## src/rtl/mem_access_controller_pkg.sv

```systemverilog
`default_nettype none
// ============================================================================
//  Module      : mem_access_controller_pkg
//  Description : Shared defaults, trit codes and FSM encodings for the
//                ternary memory access controller and its helpers.
//  Revision    : 1.0 - initial release
// ============================================================================
package mem_access_controller_pkg;

  // Default geometry of the ternary word memory.
  localparam int DEF_WORD_SIZE     = 9;  // trits per data word
  localparam int DEF_MEM_ADDR_SIZE = 3;  // trits per address
  localparam int DEF_LEN_W         = 4;  // burst-length field width

  // Two-bit trit codes.
  localparam logic [1:0] TRIT_ZERO    = 2'b00;
  localparam logic [1:0] TRIT_ONE     = 2'b01;
  localparam logic [1:0] TRIT_TWO     = 2'b10;
  localparam logic [1:0] TRIT_ILLEGAL = 2'b11;

  // Controller FSM states.
  typedef enum logic [2:0] {
    IDLE     = 3'd0,
    RD_ISSUE = 3'd1,
    RD_DATA  = 3'd2,
    RD_RESP  = 3'd3,
    WR_ISSUE = 3'd4,
    WR_ACK   = 3'd5,
    ERR_RESP = 3'd6
  } state_e;

  // True when any of the low n_trits trits of code carries the illegal 11 code.
  function automatic logic has_illegal_trit(input logic [63:0] code, input int n_trits);
    logic found;
    found = 1'b0;
    for (int i = 0; i < 32; i++) begin
      if (i < n_trits && code[2*i +: 2] == TRIT_ILLEGAL) found = 1'b1;
    end
    return found;
  endfunction

endpackage
`default_nettype wire

```

## src/rtl/ternary_incrementer.sv

```systemverilog
`default_nettype none
// ============================================================================
//  Module      : ternary_incrementer
//  Description : Combinational N-trit +1 with ripple carry. A trit coded 11
//                is treated as 2 when it receives a carry; trits without an
//                incoming carry pass through unchanged.
//  Revision    : 1.0 - initial release
// ============================================================================
module ternary_incrementer
  import mem_access_controller_pkg::*;
#(
  parameter int N = 3
) (
  input  logic [2*N-1:0] value,
  output logic [2*N-1:0] sum,
  output logic           carry_out
);

  logic [N:0] carry;

  assign carry[0] = 1'b1;

  for (genvar gi = 0; gi < N; gi++) begin : g_trit
    logic [1:0] trit;
    logic       saturated;
    assign trit      = value[2*gi +: 2];
    assign saturated = (trit >= TRIT_TWO);
    assign sum[2*gi +: 2] = !carry[gi] ? trit :
                            saturated  ? TRIT_ZERO : (trit + 2'd1);
    assign carry[gi+1]    = carry[gi] & saturated;
  end

  assign carry_out = carry[N];

endmodule
`default_nettype wire

```

## src/rtl/mem_access_controller.sv

```systemverilog
`default_nettype none
// ============================================================================
//  Module      : mem_access_controller
//  Description : Initiator-side controller for the ternary word memory.
//                Single-word writes and burst reads over valid/ready, with
//                fully registered memory strobes and response outputs.
//                Optional macro MEM_ACCESS_CONTROLLER_TRIT_CHECK_EN rejects
//                requests carrying an illegal 11 trit with resp_error.
//  Revision    : 1.0 - initial release
// ============================================================================
module mem_access_controller
  import mem_access_controller_pkg::*;
#(
  parameter int WORD_SIZE     = DEF_WORD_SIZE,
  parameter int MEM_ADDR_SIZE = DEF_MEM_ADDR_SIZE,
  parameter int LEN_W         = DEF_LEN_W
) (
  input  logic                       clock,
  input  logic                       reset,
  input  logic                       req_valid,
  output logic                       req_ready,
  input  logic                       req_write,
  input  logic [2*MEM_ADDR_SIZE-1:0] req_addr,
  input  logic [2*WORD_SIZE-1:0]     req_wdata,
  input  logic [LEN_W-1:0]           req_len,
  output logic                       resp_valid,
  input  logic                       resp_ready,
  output logic [2*WORD_SIZE-1:0]     resp_rdata,
  output logic                       resp_last,
  output logic                       resp_error,
  output logic                       mem_read_enable,
  output logic                       mem_write_enable,
  output logic [2*MEM_ADDR_SIZE-1:0] mem_address,
  output logic [2*WORD_SIZE-1:0]     mem_data_in,
  input  logic [2*WORD_SIZE-1:0]     mem_data_out
);

  localparam int AW = 2*MEM_ADDR_SIZE;
  localparam int DW = 2*WORD_SIZE;

  state_e          state_q, state_d;
  logic [AW-1:0]   addr_q, addr_d;
  logic [LEN_W-1:0] remaining_q, remaining_d;
  logic [DW-1:0]   rdata_q, rdata_d;

  logic            req_ready_q, req_ready_d;
  logic            resp_valid_q, resp_valid_d;
  logic            resp_last_q, resp_last_d;
  logic            mem_read_enable_q, mem_read_enable_d;
  logic            mem_write_enable_q, mem_write_enable_d;
  logic [AW-1:0]   mem_address_q, mem_address_d;
  logic [DW-1:0]   mem_data_in_q, mem_data_in_d;

  logic [AW-1:0]   addr_inc;
  logic            addr_wrap_unused;
  logic            accept;
  logic            bad_req;

  // Next burst address; wrap from 222 to 000 is silent.
  ternary_incrementer #(
    .N (MEM_ADDR_SIZE)
  ) u_addr_inc (
    .value     (addr_q),
    .sum       (addr_inc),
    .carry_out (addr_wrap_unused)
  );

  assign accept = req_valid && req_ready_q;

`ifdef MEM_ACCESS_CONTROLLER_TRIT_CHECK_EN
  assign bad_req = has_illegal_trit(64'(req_addr), MEM_ADDR_SIZE) ||
                   (req_write && has_illegal_trit(64'(req_wdata), WORD_SIZE));
`else
  assign bad_req = 1'b0;
`endif

  // Next-state and next-output computation; outputs follow the next state so
  // every external output comes straight from a flop.
  always_comb begin
    state_d     = state_q;
    addr_d      = addr_q;
    remaining_d = remaining_q;
    rdata_d     = rdata_q;

    case (state_q)
      IDLE: begin
        if (accept) begin
          addr_d      = req_addr;
          remaining_d = (req_len == '0) ? LEN_W'(1) : req_len;
          if (bad_req) begin
            state_d = ERR_RESP;
            rdata_d = '0;
          end else if (req_write) begin
            state_d = WR_ISSUE;
          end else begin
            state_d = RD_ISSUE;
          end
        end
      end
      RD_ISSUE: state_d = RD_DATA;
      RD_DATA: begin
        rdata_d = mem_data_out;
        state_d = RD_RESP;
      end
      RD_RESP: begin
        if (resp_ready) begin
          if (remaining_q > LEN_W'(1)) begin
            addr_d      = addr_inc;
            remaining_d = remaining_q - LEN_W'(1);
            state_d     = RD_ISSUE;
          end else begin
            state_d = IDLE;
          end
        end
      end
      WR_ISSUE: begin
        rdata_d = '0;
        state_d = WR_ACK;
      end
      WR_ACK, ERR_RESP: begin
        if (resp_ready) state_d = IDLE;
      end
      default: state_d = IDLE;
    endcase

    req_ready_d        = (state_d == IDLE);
    mem_read_enable_d  = (state_d == RD_ISSUE);
    mem_write_enable_d = (state_d == WR_ISSUE);
    mem_address_d      = (state_d == RD_ISSUE || state_d == WR_ISSUE) ? addr_d : '0;
    // WR_ISSUE is only ever entered from an accepting IDLE cycle.
    mem_data_in_d      = (state_d == WR_ISSUE) ? req_wdata : '0;
    resp_valid_d       = (state_d == RD_RESP) || (state_d == WR_ACK) || (state_d == ERR_RESP);
    resp_last_d        = (state_d == RD_RESP) ? (remaining_d == LEN_W'(1)) :
                         ((state_d == WR_ACK) || (state_d == ERR_RESP));
  end

  // State and registered outputs; reset drops everything immediately.
  always_ff @(posedge clock or negedge reset) begin
    if (!reset) begin
      state_q            <= IDLE;
      addr_q             <= '0;
      remaining_q        <= '0;
      rdata_q            <= '0;
      req_ready_q        <= 1'b0;
      resp_valid_q       <= 1'b0;
      resp_last_q        <= 1'b0;
      mem_read_enable_q  <= 1'b0;
      mem_write_enable_q <= 1'b0;
      mem_address_q      <= '0;
      mem_data_in_q      <= '0;
    end else begin
      state_q            <= state_d;
      addr_q             <= addr_d;
      remaining_q        <= remaining_d;
      rdata_q            <= rdata_d;
      req_ready_q        <= req_ready_d;
      resp_valid_q       <= resp_valid_d;
      resp_last_q        <= resp_last_d;
      mem_read_enable_q  <= mem_read_enable_d;
      mem_write_enable_q <= mem_write_enable_d;
      mem_address_q      <= mem_address_d;
      mem_data_in_q      <= mem_data_in_d;
    end
  end

`ifdef MEM_ACCESS_CONTROLLER_TRIT_CHECK_EN
  logic resp_error_q, resp_error_d;

  assign resp_error_d = (state_d == ERR_RESP);

  // Error flag accompanies the single rejection response.
  always_ff @(posedge clock or negedge reset) begin
    if (!reset) resp_error_q <= 1'b0;
    else        resp_error_q <= resp_error_d;
  end

  assign resp_error = resp_error_q;
`else
  assign resp_error = 1'b0;
`endif

  assign req_ready        = req_ready_q;
  assign resp_valid       = resp_valid_q;
  assign resp_rdata       = rdata_q;
  assign resp_last        = resp_last_q;
  assign mem_read_enable  = mem_read_enable_q;
  assign mem_write_enable = mem_write_enable_q;
  assign mem_address      = mem_address_q;
  assign mem_data_in      = mem_data_in_q;

endmodule
`default_nettype wire
```

## config.mk

```make
export PLATFORM = asap7
export DESIGN_NAME = mem_access_controller
export DESIGN_NICKNAME = d
export VERILOG_FILES = /design/src/rtl/mem_access_controller_pkg.sv /design/src/rtl/ternary_incrementer.sv /design/src/rtl/mem_access_controller.sv
export SDC_FILE = /design/constraint.sdc
export NUM_CORES = 1
export LEC_CHECK = 0
export BUFFER_PORTS_ARGS = -buffer_cell BUFx2_ASAP7_75t_R
export CAP_MARGIN = 40
export CORE_MARGIN = 1
export CORE_UTILIZATION = 45
export CORNER = TC
export CTS_BUF_LIST = BUFx2_ASAP7_75t_R
export CTS_CLUSTER_SIZE = 30
export DETAILED_ROUTE_END_ITERATION = 16
export MAX_ROUTING_LAYER = M5
export PLACE_DENSITY = 0.82
export SYNTH_ARGS = -nofsm -noshare
export SYNTH_HDL_FRONTEND = slang
export SYNTH_SLANG_ARGS = --single-unit
export TNS_END_PERCENT = 100
```

## constraint.sdc

```tcl
# times in ps, capacitances in fF
create_clock -name clock -period 600 [get_ports clock]
set_input_delay 120 -clock clock [delete_from_list [all_inputs] [get_ports clock]]
set_output_delay 120 -clock clock [all_outputs]
set_load 5 [all_outputs]
```

==> results of run 1 <==
[cell families (layout without fill, tap and decap cells)]
family                    after synthesis  count (layout)  synth area share
buffers and inverters                  85             178             0.122
and+or+nand+nor                        65              65             0.165
DFF                                    60              60             0.561
AOI/OAI and AO/OA                      44              44             0.142
other                                   2              61           0.00216
xor gates and xnor gates                2               2           0.00792
[worst max-delay path, cell delays in order, from the launching register on]
cell and delay [ps]:
DFFASRHQNx1 114, AND2x2 51, AND3x4 48, OR3x1 42
AO31x2 23, OAI21x1 11
[registers in the layout, summed over array words and instances, names as in the netlist]
signal / flops
req_ready: 1
remaining_q: 4
resp_last: 1
mem_read_enable: 1
addr_q: 6
mem_write_enable: 1
state_q: 3
mem_data_in: 18
mem_address: 6
resp_valid: 1
resp_rdata: 18
[placed cells by master (no fill, tap or decap)]
cell	Yosys	final
AND4x1	4	4
OAI21x1	2	2
TIEHIx1	1	60
AOI21x1	2	2
AO22x1	18	18
TIELOx1	1	1
AND5x1	2	2
XNOR2x2	1	1
AOI221x1	1	1
NOR2x1	4	4
NOR3x1	1	1
AO21x1	7	7
XOR2x2	1	1
AND2x4	4	4
BUFx2	9	110
OA211x2	1	1
AND3x4	1	1
OR2x2	3	3
OR3x1	4	4
AOI22x1	1	1
INVx2	1	3
DFFASRHQNx1	60	60
INVx1	63	63
NAND3x2	1	1
AND3x1	23	23
BUFx16f	0	1
AO221x1	5	5
OR4x1	2	2
INVx3	0	1
AND2x2	4	4
AOI211x1	1	1
AND4x2	1	1
NAND3x1	2	2
AO32x1	4	4
NAND2x1	8	8
AO31x2	2	2
NOR2x2	1	1
[final timing paths]
kind                                             from                          to  slack [ps]  depth (start not counted)
min                        resp_rdata[11]$_DFFE_PN0P_  resp_rdata[11]$_DFFE_PN0P_          67                          2
min reg2reg                resp_rdata[11]$_DFFE_PN0P_  resp_rdata[11]$_DFFE_PN0P_          67                          2
max in group asynchronous                       reset         addr_q[3]$_DFF_PN0_         437                          2
max reg2reg                      state_q[2]$_DFF_PN0_         resp_last$_DFF_PN0_         285                          5
min in group asynchronous                       reset  resp_rdata[10]$_DFFE_PN0P_          76                          1
max                              state_q[2]$_DFF_PN0_         resp_last$_DFF_PN0_         285                          5
[power groups by stage]
stage               Clock, uW  Combinational, uW  Sequential, uW
floorplan                   0                187             160
global placement            0                202             168
detailed placement          0                205             168
CTS                      63.4                205             165
global route             67.7                215             167
finish                   62.7                205             165
[area by class of cell]
class / count / share of cell area
Tie cell: 61 / 0.0518
Timing Repair Buffer: 98 / 0.144
Clock inverter: 3 / 0.00368
Sequential cell: 60 / 0.442
Tap cell: 68 / 0.0385
Inverter: 64 / 0.0546
Clock buffer: 13 / 0.0184
Multi-Input combinational cell: 111 / 0.248
[per-layer routing]
layer	vias to the layer above	global-route usage	part of all wire
M1	1061	-	-
M2	1510	0.165	0.39
M3	197	0.133	0.45
M4	54	0.0249	0.10
M5	0	0.0398	0.058
M6	0	-	0
M7	-	-	0
[stage by stage]
step | hold slack, ps | instances | area, um2
floorplan | 71.6 | 317 | 43.1
global route | 62.9 | 478 | 51.5
CTS | 66.9 | 477 | 51.2
detailed placement | 67.9 | 461 | 50.0
finish | 66.6 | 478 | 51.5
global placement | 68.1 | 461 | 50.0
==> qor.yml, run 1 <==
worst_setup_path:
  required_ps: 641
  crit_fanout: 32
  crit_path_end_kind: "flop"
  critPathLaunchType: "flop"
  worst_ep_arrival_time_ps: 356
  worstSetupPathType: "flop to flop"
yosys:
  yosysMostFrequentCell: "INVx1"
  ys_seq_area_frac: 0.561
  synth.ff_latch_count: 60
  yosys-top-cells-count: "INVx1 (63), DFFASRHQNx1 (60), AND3x1 (23)"
  yosysUniqueCellTypes: 37
  synthArstFlopShare: 1.00
  yosysTopAreaCell: "DFFASRHQNx1"
  syn_inst: 258
  synthFlopType: "DFFASRHQNx1"
  ys_warn_count: 1
  avgSynthCellArea_um2: 0.157
  netlist_area_um2: 40.5
  synth_area_leaders: "DFFASRHQNx1 (56%), INVx1 (6.8%), AO22x1 (5.8%)"
  synth_top_area_frac: 0.561
routing:
  wl_m4_um: 78
  routedWlPerCell_um: 1.62
  drc: 0
  wirelength_um: 774
  wl_m2_um: 299
  ant_nets: 0
  drtIter0Drc: 85
  vias_per_cell: 5.90
  vias: 2822
  m3_length_um: 350
  firstDrtPassIters: 4
clock_tree:
  clkLatencyLatePin_ps: 61
  clockRootBuffer: "BUFx2"
  tritoncts: "built"
  cts_setup_buffers: 0
  post_cts_resized: 0
  clkTransAtPathRegs_ps: 30
  numClockSinks: 60
  cts_max_level: 3
  numCtsBuffers: 9
  cts_hold_buffers: 0
  clockBufferDepth: 2
outcome:
  outcome: "finished, final reports clean"
finish:
  fillers: 456
  regArea_um2: 22.7
  antennaDiodeCount: 0
  syn_to_final_growth_pct: 27.1
  drive_above_1_share: 0.329
  final_util: 0.594
  fin_nets: 456
  multi_input_area_um2: 12.8
timing:
  final_max_slew_viol_count: 0
  fin_crit_sh: 0.525
  clock_skew_ps: 5.48
  timing.slew.headroom: 0.589
  min_period_ps: 315
  rsz0062_at_grt: "no"
  worst_pin_slew_ps: 132
  worst_slack_ps: 285
  setup_violations: 0
  hold_viol: 0
  finalSetupTns_ps: 0
  fmax_mhz: 3170
hold_path:
  hp-class: "flop to flop"
placed_design:
  numPortBuffers: 97
  place_hpwl_um: 593
  pre_cts_ws_ps: 285
  gp_congestion: 0.570
die:
  io_pins: 99
  die_h_um: 11.5
  dieArea_um2: 132
  initial_core_util: 0.467
  rows: 34
  die_w_um: 11.5
  core_area_um2: 86.8
power_and_ir_drop:
  leakage_uw: 0.0315
  intPower_uw: 247
  pwr-share-comb: 0.473
  p_total_uw: 433
  p_per_area_nw_per_um2: 8400
  pwr-share-clk: 0.145
  seq_power_share: 0.382
  sw_frac_of_total: 0.430
  switchingPower_uw: 186
  ir_worst_vdd_uv: 2980
grt:
  grt-ovfl-total: 0
  grt_max_degree: 61
  track_usage: 0.0953
  grt_pass1_wl_mm: 1.24
  first_global_vias: 2703
job:
  maxCapViolations: 0
No activity file was read; power rests on OpenSTA's default activity.
==> run 2: changes to the inputs <==
clock period = 330 ps   (was 600 ps; I/O delays follow)
==> qor.yml, run 2 (synthesized netlist as in run 1, its figures left out) <==
job:
  maxCapViolations: 0
clock_tree:
  cts_max_level: 3
  clockBufferDepth: 2
  tritoncts: "built"
  clkTransAtPathRegs_ps: 34
  post_cts_resized: 0
  numClockSinks: 60
  clkLatencyLatePin_ps: 62
  clockRootBuffer: "BUFx2"
  cts_hold_buffers: 0
  numCtsBuffers: 9
  cts_setup_buffers: 0
finish:
  fin_nets: 458
  layout_common_cells: "BUFx2 (106), INVx1 (63), DFFASRHQNx1 (60), TIEHIx1 (60), AND3x1 (23)"
  antennaDiodeCount: 0
  drive_above_1_share: 0.333
  final_common_cell: "BUFx2"
  final_util: 0.594
  syn_to_final_growth_pct: 27.2
  fillers: 476
die:
  initial_core_util: 0.467
  io_pins: 99
  core_area_um2: 86.8
  dieArea_um2: 132
  die_h_um: 11.5
  rows: 34
  die_w_um: 11.5
routing:
  firstDrtPassIters: 3
  drc: 0
  drtIter0Drc: 21
  vias_per_cell: 5.88
  vias: 2824
  routedWlPerCell_um: 1.63
  ant_nets: 0
  wirelength_um: 780
worst_setup_path:
  required_ps: 375
  critPathLaunchType: "flop"
  reg2regPathDepth: 5
  crit_fanout: 7
  crit_path_end_kind: "flop"
  worstSetupPathType: "flop to flop"
  worst_ep_arrival_time_ps: 332
timing:
  setup_violations: 0
  worst_pin_slew_ps: 114
  min_period_ps: 287
  clock_skew_ps: 6.63
  final_max_slew_viol_count: 0
  fmax_mhz: 3490
  hold_viol: 0
  timing.slew.headroom: 0.645
  finalSetupTns_ps: 0
  fin_hold_ws_ps: 12.4
  fin_crit_sh: 0.869
  worst_slack_ps: 43.1
  rsz0062_at_grt: "no"
outcome:
  outcome: "finished, final reports clean"
hold_path:
  hp-class: "input port to flop"
  worstHoldPathCells: 2
placed_design:
  place_hpwl_um: 614
  numPortBuffers: 97
  pre_cts_ws_ps: 50.4
  gp_congestion: 0.540
power_and_ir_drop:
  leakage_uw: 0.0317
  pwr-share-clk: 0.149
  p_total_uw: 794
  sw_frac_of_total: 0.440
  ir_worst_vdd_uv: 4810
  intPower_uw: 444
  switchingPower_uw: 350
  p_per_area_nw_per_um2: 15400
  seq_power_share: 0.376
  pwr-share-comb: 0.475
grt:
  grt-ovfl-total: 0
  track_usage: 0.0963
  first_global_vias: 2616
  grt_max_degree: 36
  grt_pass1_wl_mm: 1.25
[run 2: cell types whose count changed in the layout (fill, tap and decap cells not counted)]
cell     previous run  this run
BUFx16f             1         0
BUFx2             110       106
BUFx3               0         2
BUFx6f              0         1
INVx2               3         4
INVx3               1         0
INVx4               0         3
INVx5               0         1
[run 2: path summary, 6_finish.rpt]
| kind | startpoint | endpoint | slack, ps |
|---|---|---|---|
| min reg2reg | resp_rdata[1]$_DFFE_PN0P_ | resp_rdata[1]$_DFFE_PN0P_ | 66 |
| max in group asynchronous | reset | resp_rdata[6]$_DFFE_PN0P_ | 220 |
| min | req_wdata[9] | mem_data_in[9]$_DFF_PN0_ | 12 |
| max reg2reg | remaining_q[1]$_DFF_PN0_ | mem_address[5]$_DFF_PN0_ | 43 |
| min in group asynchronous | reset | mem_data_in[4]$_DFF_PN0_ | 15 |
| max | remaining_q[1]$_DFF_PN0_ | mem_address[5]$_DFF_PN0_ | 43 |
[run 2: through the flow]
stage	cells	area (um2)
2_1_floorplan	317	43.1
3_3_place_gp	464	50.4
3_5_place_dp	464	50.4
4_1_cts	480	51.6
5_1_grt	480	51.6
6_report	480	51.6
[run 2: cell type report]
class / instances / area [um2] / area share
Multi-Input combinational cell: 111 / 12.8 / 0.247
Tap cell: 68 / 1.98 / 0.0385
Inverter: 64 / 2.81 / 0.0546
Clock buffer: 9 / 0.656 / 0.0127
Sequential cell: 60 / 22.7 / 0.441
Tie cell: 61 / 2.67 / 0.0518
Clock inverter: 7 / 0.539 / 0.0105
Timing Repair Buffer: 100 / 7.39 / 0.143
[run 2: worst max-delay path, stage by stage, from the launching register on]
cell and delay, ps:
DFFASRHQNx1 92, NAND3x2 32, AND3x1 51, AND5x1 48, AO221x1 26, AND2x4 21
[run 2: routing by layer]
layer | vias to the layer above | global-route usage | wire length [um]
M7 | - | - | 0
M6 | 0 | - | 0
M5 | 0 | 0.0367 | 44
M4 | 52 | 0.0234 | 88
M3 | 210 | 0.134 | 348
M2 | 1497 | 0.172 | 298
M1 | 1065 | - | -
[run 2: power groups by stage]
stage          Sequential [uW]  Combinational (uW)  Clock (uW)
2_1_floorplan              292                 340           0
3_3_place_gp               303                 373           0
3_5_place_dp               304                 377           0
4_1_cts                    299                 378         119
5_1_grt                    302                 394         128
6_report                   299                 377         118
